===== src/rtl/sng_pkg.sv =====
// sng_pkg: shared widths, LFSR taps, FSM states and stream type for the stochastic number generator.
package sng_pkg;
  localparam int SNG_W = 8;
  localparam int SBS_LEN = 255;
  localparam logic [SNG_W-1:0] LFSR_TAPS = 8'b1011_1000;
  typedef enum logic [1:0] {CAPTURE, GEN, DONE} sng_state_t;
  typedef logic [SBS_LEN-1:0] sbs_t;
  // x^8+x^6+x^5+x^4+1 Fibonacci step: feedback is the XOR of bits 7,5,4,3
  function automatic logic [SNG_W-1:0] lfsr_next(input logic [SNG_W-1:0] s);
    return {s[SNG_W-2:0], ^(s & LFSR_TAPS)};
  endfunction
endpackage


===== src/rtl/sng_lfsr8.sv =====
// lfsr8: maximal-length 8-bit LFSR with synchronous reload and async active-low reset to SEED.
module lfsr8
  import sng_pkg::*;
#(
  parameter logic [SNG_W-1:0] SEED = 8'h01
) (
  input  logic             clk,
  input  logic             rst,
  input  logic             load,
  input  logic             step,
  output logic [SNG_W-1:0] q
);
  logic [SNG_W-1:0] lfsr_q, lfsr_d;
  always_comb lfsr_d = load ? SEED : step ? lfsr_next(lfsr_q) : lfsr_q;
  always_ff @(posedge clk or negedge rst)
    if (!rst) lfsr_q <= SEED;
    else lfsr_q <= lfsr_d;
  assign q = lfsr_q;
endmodule


===== src/rtl/sng.sv =====
// sng: encodes an 8-bit value as a 255-bit unipolar stochastic bitstream using an LFSR comparator.
// Define SNG_RELOAD_EN to regenerate the stream whenever a changes while in DONE.
module sng
  import sng_pkg::*;
#(
  parameter logic [SNG_W-1:0] lfsr_seed = 8'hB5
) (
  input  logic             clk,
  input  logic             rst,
  input  logic [SNG_W-1:0] a,
  output sbs_t             a_sbs,
  output logic             done
);
  // an all-zero seed would lock the LFSR
  localparam logic [SNG_W-1:0] SEED = (lfsr_seed == '0) ? 8'h01 : lfsr_seed;
  sng_state_t state_q, state_d;
  logic [SNG_W-1:0] a_q, a_d, idx_q, idx_d, lfsr;
  sbs_t sbs_q, sbs_d;
  logic done_q, done_d, load, step, last;
  lfsr8 #(.SEED(SEED)) u_lfsr (
    .clk (clk),
    .rst (rst),
    .load(load),
    .step(step),
    .q   (lfsr)
  );
  assign last = idx_q == SNG_W'(SBS_LEN - 1);
  always_comb begin
    state_d = state_q;
    a_d     = a_q;
    idx_d   = idx_q;
    sbs_d   = sbs_q;
    done_d  = done_q;
    load    = 1'b0;
    step    = 1'b0;
    case (state_q)
      CAPTURE: begin
        a_d     = a;
        state_d = GEN;
      end
      GEN: begin
        sbs_d[idx_q] = lfsr <= a_q;
        step         = 1'b1;
        idx_d        = last ? idx_q : idx_q + 1'b1;
        state_d      = last ? DONE : GEN;
        done_d       = last;
      end
      default: begin
`ifdef SNG_RELOAD_EN
        if (a != a_q) begin
          done_d  = 1'b0;
          sbs_d   = '0;
          load    = 1'b1;
          a_d     = a;
          idx_d   = '0;
          state_d = GEN;
        end
`endif
      end
    endcase
  end
  always_ff @(posedge clk or negedge rst)
    if (!rst) begin
      state_q <= CAPTURE;
      a_q     <= '0;
      idx_q   <= '0;
      sbs_q   <= '0;
      done_q  <= 1'b0;
    end else begin
      state_q <= state_d;
      a_q     <= a_d;
      idx_q   <= idx_d;
      sbs_q   <= sbs_d;
      done_q  <= done_d;
    end
  assign a_sbs = sbs_q;
  assign done  = done_q;
endmodule


===== config.mk =====
export PLATFORM = ihp-sg13g2
export DESIGN_NAME = sng
export DESIGN_NICKNAME = d
export VERILOG_FILES = /design/src/rtl/sng_pkg.sv /design/src/rtl/sng_lfsr8.sv /design/src/rtl/sng.sv
export SDC_FILE = /design/constraint.sdc
export NUM_CORES = 1
export LEC_CHECK = 0
export BUFFER_PORTS_ARGS = -buffer_cell sg13g2_buf_2
export CORE_UTILIZATION = 57
export CTS_CLUSTER_SIZE = 8
export DETAILED_ROUTE_END_ITERATION = 16
export PLACE_DENSITY_LB_ADDON = 0.1
export SYNTH_ARGS = -nofsm -noshare
export SYNTH_HDL_FRONTEND = slang
export SYNTH_SLANG_ARGS = --single-unit
export TNS_END_PERCENT = 10

===== constraint.sdc =====
create_clock -name clk -period 1.6 [get_ports clk]
set_clock_uncertainty 0.15 [all_clocks]
set_input_delay 0.48 -clock clk [delete_from_list [all_inputs] [get_ports clk]]
set_output_delay 0.48 -clock clk [all_outputs]
set_load 0.03 [all_outputs]

==> key figures, run 1 <==
Global routing
  • Vias in the first global route: 13200
  • Total track usage: 14.3%
  • GRT Residual Overflow: 0
  • Initial antenna violation count: 0
  • Largest net degree at the start of global routing: 9
  • First-pass GRT wire length: 105000 µm

Worst setup path
  • Crit-path max FO: 8
  • CP startpoint kind: flip-flop
  • Crit Path Category: reg -> reg
  • Arrival time at the worst endpoint: 1.59 ns
  • Most used cell along the critical path: buf_2
  • CP Cell Sequence: nor2b_2 > buf_2 > buf_2 > nand3_1 > buf_2 > nor3_1 > a21oi_2
  • Crit-path max cell delay: 0.22 ns
  • Crit path buf inv count: 3
  • CP Data Required Time: 1.63 ns
  • Delay-heaviest family, CP: simple AND/OR/NAND/NOR gates
  • Slowest-stage cell, CP: dfrbpq_1
  • Critical Path End Type: flip-flop

STA
  • Final hold violations: 0
  • Final Setup Violations: 0
  • Pins over their fanout limit: 0
  • Actual slew at the worst max-slew pin: 0.327 ns
  • Setup ws final: 0.0416 ns
  • Max frequency: 0.642 GHz
  • Period utilization: 97.4%
  • Unrepaired setup endpoints after global routing: yes
  • Post-layout min period: 1.56 ns
  • Normalized max-slew margin: 87.0%
  • Max-slew violation count: 0

Yosys
  • Syn Inst Count: 1428
  • Synth Area per Inst: 19.3 µm²
  • Synth unique cells: 34
  • Share of the synthesized area in the top cell type: 50.1%
  • Synth top area cells: dfrbpq_1 50%, a21oi_2 12%, a21oi_1 8.0%
  • Post-Synthesis Net Count: 1438
  • Ys flop type: dfrbpq_1
  • Post-Syn Area: 27600 µm²
  • Ys Warns: 1
  • Most numerous cell in the Yosys netlist: dfrbpq_1
  • Area leader, netlist: dfrbpq_1
  • Seq cells post-synth: 282
  • Sequential share of the synthesized area: 50.1%
  • Synth cell count leaders: 282 x dfrbpq_1, 243 x a21oi_1, 220 x a21oi_2, 220 x nor3_1, 47 x buf_2

Route
  • Drt total wl: 72600 µm
  • DRC: 0
  • Antenna-violating nets left: 0
  • Via count: 13100
  • Starting DRT DRC Count: 844
  • 1st-pass router iterations: 5
  • Vias per cell: 6.77
  • Wire per inst: 37.6 µm

Power and ir drop
  • VDD IR max: 0.00852 V
  • Power share of the combinational group: 3.9%
  • Static leakage: 1170 nW
  • Net switching power figure: 2.56 mW
  • Clk pwr share: 38.0%
  • Pwr/cell area: 504 nW/µm²
  • Internal power: 13.9 mW
  • Flop pwr share: 58.1%
  • Switch share: 15.5%

Layout
  • Layout area overhead: 18.9%
  • Area of all placed cells without fillers: 32800 µm²
  • Antenna diode count: 0
  • Share of cells above drive strength 1: 40.4%
  • Final net count: 1937

Floorplanning
  • Taps Inserted: 0
  • Initial core utilization: 58.4%
  • Die ar.: 65000 µm²
  • FP Rows: 57
  • Total core area: 47300 µm²
  • IO Pins: 266
  • Die H: 255 µm
  • Die Width: 255 µm

Place
  • Dpl ws: -0.233 ns
  • Cell Area, Placed: 29900 µm²
  • Gpl congestion: 0.549
  • Final HPWL DP: 55800 µm
  • Port-buffer cells: 265

Hold path
  • Worst hold path type: reg -> reg

Clocking
  • Reg clk slew, reported paths: 0.03 ns
  • Inserted Clock Buffers: 45
  • Clk Latency, worst-skew pair: 0.31 ns
  • H-tree Lvls: 3
  • Cts hold-fix bufs: 0
  • TritonCTS clock tree: built
  • CTS root buf: buf_8
  • Clk sinks: 282
  • Clock tree buffer depth: 3

Job
  • Number of max-cap violations: 0

Run status
  • Status: finished, final reports clean
==> worst register-to-register path: stages (launching register included) <==
cell and delay [ns]:
dfrbpq_1 0.22, nor2b_2 0.15, buf_2 0.15, buf_2 0.11
nand3_1 0.15, buf_2 0.22, nor3_1 0.19, a21oi_2 0.10
==> metal layers <==
metal / global-route usage, % / up-vias / wire length [µm]
Metal1: - / 6259 / -
Metal2: 33.4 / 6299 / 34500
Metal3: 23.8 / 491 / 33800
Metal4: 1.03 / 13 / 4060
Metal5: 0.0639 / - / 237
==> state kept, by name, summed over array words and instances (netlist names) <==
name      cells
a_sbs       255
state_q       2
a_q           8
u_lfsr.q      8
done          1
idx_q         8
==> layout make-up <==
cell class / count / area, µm²
inverter: 26 / 142
fill: 2174 / 14500
timing repair buffer: 623 / 6560
sequential: 282 / 13800
clock buffer: 50 / 2070
multi-input combinational: 949 / 10200
==> what timing repair did <==
item | 4_1_cts | 5_1_grt
hold endpoints to repair | 0 | 0
gates cloned | 0 | 0
setup buffers | 2 | 13
setup endpoints to repair | 50 | 234
pin swaps | 2 | 7
gates resized for setup | 18 | 88
==> cells by family after synthesis <==
logic type	after synthesis	share of synthesized area, %
AO/OA/AOI/OAI	503	21.1
AND/OR/NAND/NOR	421	14.4
flip-flops	282	50.1
buffers and inverters	197	13.0
XOR/XNOR	15	0.789
multiplexers	10	0.658
==> worst paths after layout <==
| check | from | depth (start not counted) | slack [ns] | end |
|---|---|---|---|---|
| min in group asynchronous | rst | 3 | 0.39 | a_sbs[47]$_DFFE_PN0P_ |
| worst min-delay path | a_sbs[63]$_DFFE_PN0P_ | 2 | 0.14 | a_sbs[63]$_DFFE_PN0P_ |
| worst max-delay path | state_q[1]$_DFFE_PN0P_ | 7 | 0.04 | a_sbs[69]$_DFFE_PN0P_ |
| worst min register to register | a_sbs[63]$_DFFE_PN0P_ | 2 | 0.14 | a_sbs[63]$_DFFE_PN0P_ |
| worst max register to register | state_q[1]$_DFFE_PN0P_ | 7 | 0.04 | a_sbs[69]$_DFFE_PN0P_ |
| max in group asynchronous | rst | 5 | 0.51 | a_sbs[142]$_DFFE_PN0P_ |
==> stage by stage <==
step / TNS (ns) / power, mW / std cells / util (%) / hold slack [ns]
6_report: 0 / 16.5 / 1930 / 69.4 / 0.142
5_1_grt: -2.44 / 16.8 / 1930 / 69.4 / 0.156
4_1_cts: 0 / 16.4 / 1918 / 67.8 / 0.144
3_5_place_dp: -9.13 / 10.2 / 1866 / 63.3 / 0.136
3_3_place_gp: 0 / 10.2 / 1863 / 63.2 / 0.128
2_1_floorplan: 0 / 9.97 / 1428 / - / 0.131
==> layout by cell type (no fill, tap or decap), types with 2 or more instances in the layout <==
cell      netlist  routed
a21o_1          2       2
a21oi_1       243     243
a21oi_2       220     220
a22oi_1        26      26
and2_1         11      11
buf_1          16     181
buf_16         30      56
buf_2          47     368
buf_4          34      18
buf_8          44      50
dfrbpq_1      282     278
dfrbpq_2        0       4
inv_1          26      26
mux2_1         10      10
nand2_1        35      35
nand2_2        11      11
nand2b_1       19      18
nand2b_2        6       7
nand3_1        19      19
nand4_1         4       4
nor2_1         35      35
nor2_2         21      21
nor2b_1        10      10
nor2b_2         5       5
nor3_1        220     220
nor3_2         14      14
nor4_2          4       4
o21ai_1        12      12
or2_1           2       2
xnor2_1        10      10
xor2_1          5       5
==> power by group through the flow <==
stage	Sequential [mW]	Combinational, mW	Clock, mW
6_report	9.60	0.640	6.28
5_1_grt	9.60	0.676	6.52
4_1_cts	9.60	0.555	6.26
3_5_place_dp	9.67	0.542	0
3_3_place_gp	9.67	0.537	0
2_1_floorplan	9.73	0.236	0
Note: power is estimated with default switching activity, not from simulation.
==> inputs of run 2 (changes only) <==
--- a/config.mk
+++ b/config.mk
@@ -6,7 +6,7 @@
 export NUM_CORES = 1
 export LEC_CHECK = 0
 export BUFFER_PORTS_ARGS = -buffer_cell sg13g2_buf_2
-export CORE_UTILIZATION = 57
+export CORE_UTILIZATION = 24
 export CTS_CLUSTER_SIZE = 8
 export DETAILED_ROUTE_END_ITERATION = 16
 export PLACE_DENSITY_LB_ADDON = 0.1
==> run 2 against run 1 <==
  * Register-to-register slack hardly changed
  * Final area grew 3.3%
  * Sequential power barely moved
  * Die area grew 120%
  * Clock-buffer cell count did not move
  * Flip-flop and latch count unchanged
  * Largest cell class unchanged
  * Largest power group unchanged
  * Highest routed layer is now Metal4
==> key figures, run 2 (synthesized netlist as in run 1, its figures left out) <==
Floorplanning
  • Die H: 374 µm (was 255 µm)
  • FP Rows: 89 (was 57)
  • Total core area: 114000 µm² (was 47300 µm²)
  • Initial core utilization: 24.2% (was 58.4%)
  • Taps Inserted: 0 (unchanged)
  • Die Width: 374 µm (was 255 µm)
  • IO Pins: 266 (unchanged)
  • Die ar.: 140000 µm² (was 65000 µm²)

Global routing
  • Largest net degree at the start of global routing: 9 (unchanged)
  • Total track usage: 8.64% (was 14.3%)
  • Vias in the first global route: 13600 (was 13200)
  • GRT Residual Overflow: 0 (unchanged)
  • First-pass GRT wire length: 129000 µm (was 105000 µm)
  • Initial antenna violation count: 0 (unchanged)

Worst setup path
  • Slowest-stage cell, CP: nand3_1 (was dfrbpq_1)
  • Delay-heaviest family, CP: simple AND/OR/NAND/NOR gates (unchanged)
  • Crit path buf inv count: 3 (unchanged)
  • Arrival time at the worst endpoint: 1.57 ns (was 1.59 ns)
  • CP Data Required Time: 1.61 ns (was 1.63 ns)
  • Crit-path max FO: 8 (unchanged)
  • CP Cell Sequence: nor2b_2 > buf_8 > buf_1 > nand3_1 > buf_4 > nor3_1 > a21oi_2 (was nor2b_2 > buf_2 > buf_2 > nand3_1 > buf_2 > nor3_1 > a21oi_2)
  • Crit Path Category: reg -> reg (unchanged)
  • CP startpoint kind: flip-flop (unchanged)
  • Critical Path End Type: flip-flop (unchanged)
  • Crit-path max cell delay: 0.22 ns (about the same)

STA
  • Final hold violations: 0 (unchanged)
  • Max frequency: 0.638 GHz (was 0.642 GHz)
  • Post-layout min period: 1.57 ns (was 1.56 ns)
  • Unrepaired setup endpoints after global routing: yes (unchanged)
  • Setup TNS: 0 ns (unchanged)
  • Pins over their fanout limit: 0 (unchanged)
  • Final Setup Violations: 0 (unchanged)
  • Normalized max-slew margin: 88.0% (was 87.0%)
  • Max-slew violation count: 0 (unchanged)
  • Period utilization: 98.0% (was 97.4%)
  • Actual slew at the worst max-slew pin: 0.301 ns (was 0.327 ns)

Clocking
  • TritonCTS clock tree: built (unchanged)
  • Clock tree buffer depth: 3 (unchanged)
  • CTS root buf: buf_16 (was buf_8)
  • Cts hold-fix bufs: 0 (unchanged)
  • Inserted Clock Buffers: 45 (unchanged)
  • Clk Latency, worst-skew pair: 0.28 ns (was 0.31 ns)
  • Reg clk slew, reported paths: 0.03 ns (about the same)
  • Clk sinks: 282 (unchanged)
  • H-tree Lvls: 3 (unchanged)

Layout
  • Most common cell after layout, fill and taps aside: buf_2 (unchanged)
  • Layout area overhead: 22.9% (was 18.9%)
  • Final net count: 1960 (was 1937)
  • Share of cells above drive strength 1: 43.1% (was 40.4%)
  • Finished Layout Cells: 1953 (was 1930)
  • Antenna diode count: 0 (unchanged)
  • Max reg flops: 255 (unchanged)
  • Commonest cells after routing, fill and taps aside: 361 x buf_2, 279 x dfrbpq_1, 243 x a21oi_1 (was 368 x buf_2, 278 x dfrbpq_1, 243 x a21oi_1)

Job
  • Number of max-cap violations: 0 (unchanged)

Route
  • 1st-pass router iterations: 4 (was 5)
  • DRC: 0 (unchanged)
  • Drt total wl: 94300 µm (was 72600 µm)
  • Wire per inst: 48.3 µm (was 37.6 µm)
  • Via count: 12600 (was 13100)
  • Antenna-violating nets left: 0 (unchanged)
  • Starting DRT DRC Count: 555 (was 844)
  • Vias per cell: 6.47 (was 6.77)

Power and ir drop
  • VDD IR max: 0.0125 V (was 0.00852 V)
  • Switch share: 16.3% (was 15.5%)
  • Static leakage: 5230 nW (was 1170 nW)
  • Flop pwr share: 56.0% (was 58.1%)
  • Net switching power figure: 2.80 mW (was 2.56 mW)
  • Pwr/cell area: 505 nW/µm² (was 504 nW/µm²)
  • Internal power: 14.3 mW (was 13.9 mW)
  • Power share of the combinational group: 3.5% (was 3.9%)
  • Clk pwr share: 40.5% (was 38.0%)

Place
  • Post-Place Cells: 1898 (was 1866)
  • Final HPWL DP: 73500 µm (was 55800 µm)
  • Gpl congestion: 0.519 (was 0.549)
  • Port-buffer cells: 265 (unchanged)

Hold path
  • Worst hold path type: reg -> reg (unchanged)

Run status
  • Status: finished, final reports clean (unchanged)
==> run 2: cell types whose count changed in the layout (fill, tap and decap cells not counted), sizes merged <==
cell and change:
buf +23
==> run 2: layout make-up <==
cell class,count,area [µm²]
fill,7632,79900
multi-input combinational,949,10300
inverter,26,142
sequential,282,13800
timing repair buffer,646,7400
clock buffer,50,2270
==> run 2: through the flow <==
step | hold WS [ns] | setup slack, ns | total power [mW] | cell area [µm²] | util [%]
2_1_floorplan | 0.131 | 0.230 | 9.97 | 27600 | -
3_3_place_gp | 0.137 | -0.0802 | 10.3 | 30900 | 27.1
3_5_place_dp | 0.136 | -0.184 | 10.3 | 30900 | 27.1
4_1_cts | 0.143 | -0.0111 | 17.2 | 33200 | 29.2
5_1_grt | 0.155 | -0.0360 | 17.5 | 33900 | 29.8
6_report | 0.140 | 0.0322 | 17.1 | 33900 | 29.8
==> run 2: repair_timing <==
| action | 4_1_cts | 5_1_grt |
|---|---|---|
| setup buffers | 1 | 4 |
| gates resized for setup | 12 | 86 |
| pin swaps | 3 | 37 |
| endpoints found under the setup margin | 77 | 188 |
==> run 2: power groups by stage <==
| stage | Sequential (mW) | Combinational, mW | Clock (mW) |
|---|---|---|---|
| global placement | 9.67 | 0.589 | 0 |
| finish | 9.60 | 0.593 | 6.94 |
| detailed placement | 9.67 | 0.588 | 0 |
| global route | 9.60 | 0.639 | 7.26 |
| floorplan | 9.73 | 0.236 | 0 |
| CTS | 9.60 | 0.596 | 6.99 |
==> run 2: layer usage <==
metal,GRT usage (%),wire length (µm),vias to the layer above
Metal4,0.0180,631,0
Metal1,-,-,6322
Metal2,19.2,46800,6179
Metal5,0,0,-
Metal3,15.6,46900,130
==> run 2: worst reg2reg max path, stage by stage (launching register included) <==
cell	delay (ns)
dfrbpq_1	0.18
nor2b_2	0.18
buf_8	0.12
buf_1	0.12
nand3_1	0.22
buf_4	0.22
nor3_1	0.18
a21oi_2	0.09
==> run 2: final timing paths <==
| kind | from | to | slack, ns | cells past startpoint |
|---|---|---|---|---|
| max reg2reg | state_q[0]$_DFFE_PN0P_ | a_sbs[72]$_DFFE_PN0P_ | 0.03 | 7 |
| min in group asynchronous | rst | a_sbs[212]$_DFFE_PN0P_ | 0.37 | 2 |
| min reg2reg | a_sbs[205]$_DFFE_PN0P_ | a_sbs[205]$_DFFE_PN0P_ | 0.14 | 2 |
| min | a_sbs[205]$_DFFE_PN0P_ | a_sbs[205]$_DFFE_PN0P_ | 0.14 | 2 |
| max | state_q[0]$_DFFE_PN0P_ | a_sbs[72]$_DFFE_PN0P_ | 0.03 | 7 |
| max in group asynchronous | rst | a_sbs[63]$_DFFE_PN0P_ | 0.50 | 3 |
==> inputs of run 3 (changes only) <==
--- a/config.mk
+++ b/config.mk
@@ -6,6 +6,7 @@
 export NUM_CORES = 1
 export LEC_CHECK = 0
 export BUFFER_PORTS_ARGS = -buffer_cell sg13g2_buf_2
+export CORE_MARGIN = 24
 export CORE_UTILIZATION = 24
 export CTS_CLUSTER_SIZE = 8
 export DETAILED_ROUTE_END_ITERATION = 16
==> run 3 against run 2 <==
  * Clock power hardly changed
  * Combinational power up 5.6%
  * Final cell count is 1.3% higher
  * Sequential share of layout area is 0.17 points lower
  * Flip-flop and latch count is the same
  * Largest cell class unchanged
==> key figures, run 3 (synthesized netlist as in run 1, its figures left out) <==
Layout
  • Area of all placed cells without fillers: 34100 µm² (was 33900 µm²)
  • Most common cell after layout, fill and taps aside: buf_2 (unchanged)
  • Fillers: 7630 (was 7632)
  • Final net count: 1985 (was 1960)
  • Antenna diode count: 0 (unchanged)
  • Layout area overhead: 23.4% (was 22.9%)
  • Share of cells above drive strength 1: 43.2% (was 43.1%)
  • Max reg flops: 255 (unchanged)
  • Commonest cells after routing, fill and taps aside: 361 x buf_2, 276 x dfrbpq_1, 242 x a21oi_1 (was 361 x buf_2, 279 x dfrbpq_1, 243 x a21oi_1)

STA
  • Post-layout min period: 1.58 ns (was 1.57 ns)
  • Final hold violations: 0 (unchanged)
  • Max-slew violation count: 0 (unchanged)
  • Final Setup Violations: 0 (unchanged)
  • Max frequency: 0.632 GHz (was 0.638 GHz)
  • Actual slew at the worst max-slew pin: 0.295 ns (was 0.301 ns)
  • Period utilization: 98.9% (was 98.0%)
  • Unrepaired setup endpoints after global routing: yes (unchanged)
  • Normalized max-slew margin: 88.2% (was 88.0%)
  • Pins over their fanout limit: 0 (unchanged)

Power and ir drop
  • Pwr/cell area: 504 nW/µm² (was 505 nW/µm²)
  • VDD IR max: 0.00701 V (was 0.0125 V)
  • Static leakage: 5230 nW (about the same)
  • Overall power: 17.2 mW (was 17.1 mW)

Floorplanning
  • Initial core utilization: 24.2% (about the same)
  • Die H: 387 µm (was 374 µm)
  • Die Width: 387 µm (was 374 µm)
  • FP Rows: 89 (unchanged)
  • Total core area: 114000 µm² (about the same)
  • Taps Inserted: 0 (unchanged)
  • Die ar.: 150000 µm² (was 140000 µm²)
  • IO Pins: 266 (unchanged)

Global routing
  • Largest net degree at the start of global routing: 9 (unchanged)
  • GRT Residual Overflow: 0 (unchanged)
  • Total track usage: 8.25% (was 8.64%)
  • Vias in the first global route: 13900 (was 13600)
  • First-pass GRT wire length: 132000 µm (was 129000 µm)
  • Initial antenna violation count: 0 (unchanged)

Place
  • Gpl congestion: 0.533 (was 0.519)
  • Final HPWL DP: 75500 µm (was 73500 µm)
  • Cell Area, Placed: 30900 µm² (about the same)
  • Port-buffer cells: 265 (unchanged)

Route
  • Metal3 wire len: 49000 µm (was 46900 µm)
  • Antenna-violating nets left: 0 (unchanged)
  • Drt total wl: 96500 µm (was 94300 µm)
  • DRC: 0 (unchanged)
  • Via count: 12700 (was 12600)
  • Metal4 WL post-DR: 620 µm (was 631 µm)
  • Wire per inst: 48.8 µm (was 48.3 µm)
  • Wl on Metal2: 46800 µm (about the same)
  • 1st-pass router iterations: 4 (unchanged)
  • Starting DRT DRC Count: 460 (was 555)
  • Vias per cell: 6.43 (was 6.47)

Worst setup path
  • CP startpoint kind: flip-flop (unchanged)
  • Crit Path Category: reg -> reg (unchanged)
  • Arrival time at the worst endpoint: 1.60 ns (was 1.57 ns)
  • CP Data Required Time: 1.61 ns (about the same)
  • Critical Path End Type: flip-flop (unchanged)
  • Crit-path max FO: 8 (unchanged)

Clocking
  • CTS root buf: buf_16 (unchanged)
  • Clk Latency, worst-skew pair: 0.29 ns (was 0.28 ns)
  • Clk sinks: 282 (unchanged)
  • TritonCTS clock tree: built (unchanged)
  • Reg clk slew, reported paths: 0.03 ns (about the same)
  • Cts hold-fix bufs: 0 (unchanged)
  • Inserted Clock Buffers: 45 (unchanged)
  • H-tree Lvls: 3 (unchanged)
  • Clock tree buffer depth: 3 (unchanged)

Run status
  • Status: finished, final reports clean (unchanged)

Job
  • Number of max-cap violations: 0 (unchanged)

Hold path
  • Worst hold path type: reg -> reg (unchanged)
==> run 3: cell types whose count changed in the layout (fill, tap and decap cells not counted), sizes merged <==
cell  change
buf      +25
==> run 3: final timing paths <==
path                                   startpoint                endpoint  slack (ns)  cells after the start
setup / recovery             idx_q[4]$_DFFE_PN0P_  a_sbs[204]$_DFFE_PN0P_        0.02                      6
hold / removal             a_sbs[167]$_DFFE_PN0P_  a_sbs[167]$_DFFE_PN0P_        0.14                      2
setup reg to reg             idx_q[4]$_DFFE_PN0P_  a_sbs[204]$_DFFE_PN0P_        0.02                      6
hold reg to reg            a_sbs[167]$_DFFE_PN0P_  a_sbs[167]$_DFFE_PN0P_        0.14                      2
max in group asynchronous                     rst   a_sbs[96]$_DFFE_PN0P_        0.50                      4
min in group asynchronous                     rst  a_sbs[101]$_DFFE_PN0P_        0.37                      2
==> run 3: metal layers <==
| metal | track usage, % | part of all wire (%) | vias to the layer above |
|---|---|---|---|
| Metal5 | 0 | 0.093 | - |
| Metal4 | 0 | 0.64 | 10 |
| Metal3 | 15.2 | 51 | 114 |
| Metal2 | 17.9 | 48 | 6215 |
| Metal1 | - | - | 6373 |
==> run 3: timing repair <==
item | CTS | global route
setup buffers | 2 | 17
endpoints found under the setup margin | 95 | 227
gates resized for setup | 21 | 92
gates cloned | 0 | 0
pin swaps | 2 | 14
==> run 3: layout make-up <==
class | count | area [µm²] | area share (%)
multi-input cells | 949 | 10300 | 30.1
flip-flops and latches | 282 | 13800 | 40.6
repair buffers | 671 | 7560 | 22.2
inverters | 26 | 142 | 0.416
clock buffers | 50 | 2270 | 6.66
==> run 3: report_power, final <==
group | switching (mW) | total [mW] | internal, mW
logic | 0.378 | 0.626 | 0.247
registers | 0.0395 | 9.60 | 9.56
clock network | 2.40 | 6.95 | 4.54
==> run 3: stage by stage <==
step	setup WS [ns]	instances	hold slack [ns]	util (%)	setup TNS [ns]
after detailed placement	-0.247	1910	0.136	27.1	-8.01
after global routing	-0.0484	1978	0.148	29.9	-0.848
after CTS	-0.0260	1961	0.143	29.2	-0.179
after floorplan	0.230	1428	0.131	-	0
after global placement	-0.0505	1906	0.135	27.1	-0.191
final	0.0172	1978	0.141	29.9	0
==> run 3: worst max-delay path, cell delays in order (launching register included) <==
cell and delay, ns:
dfrbpq_1 0.26, nor2_2 0.28, nand2b_1 0.34, nor2_1 0.11
buf_2 0.15, a21oi_1 0.10, a21oi_2 0.07
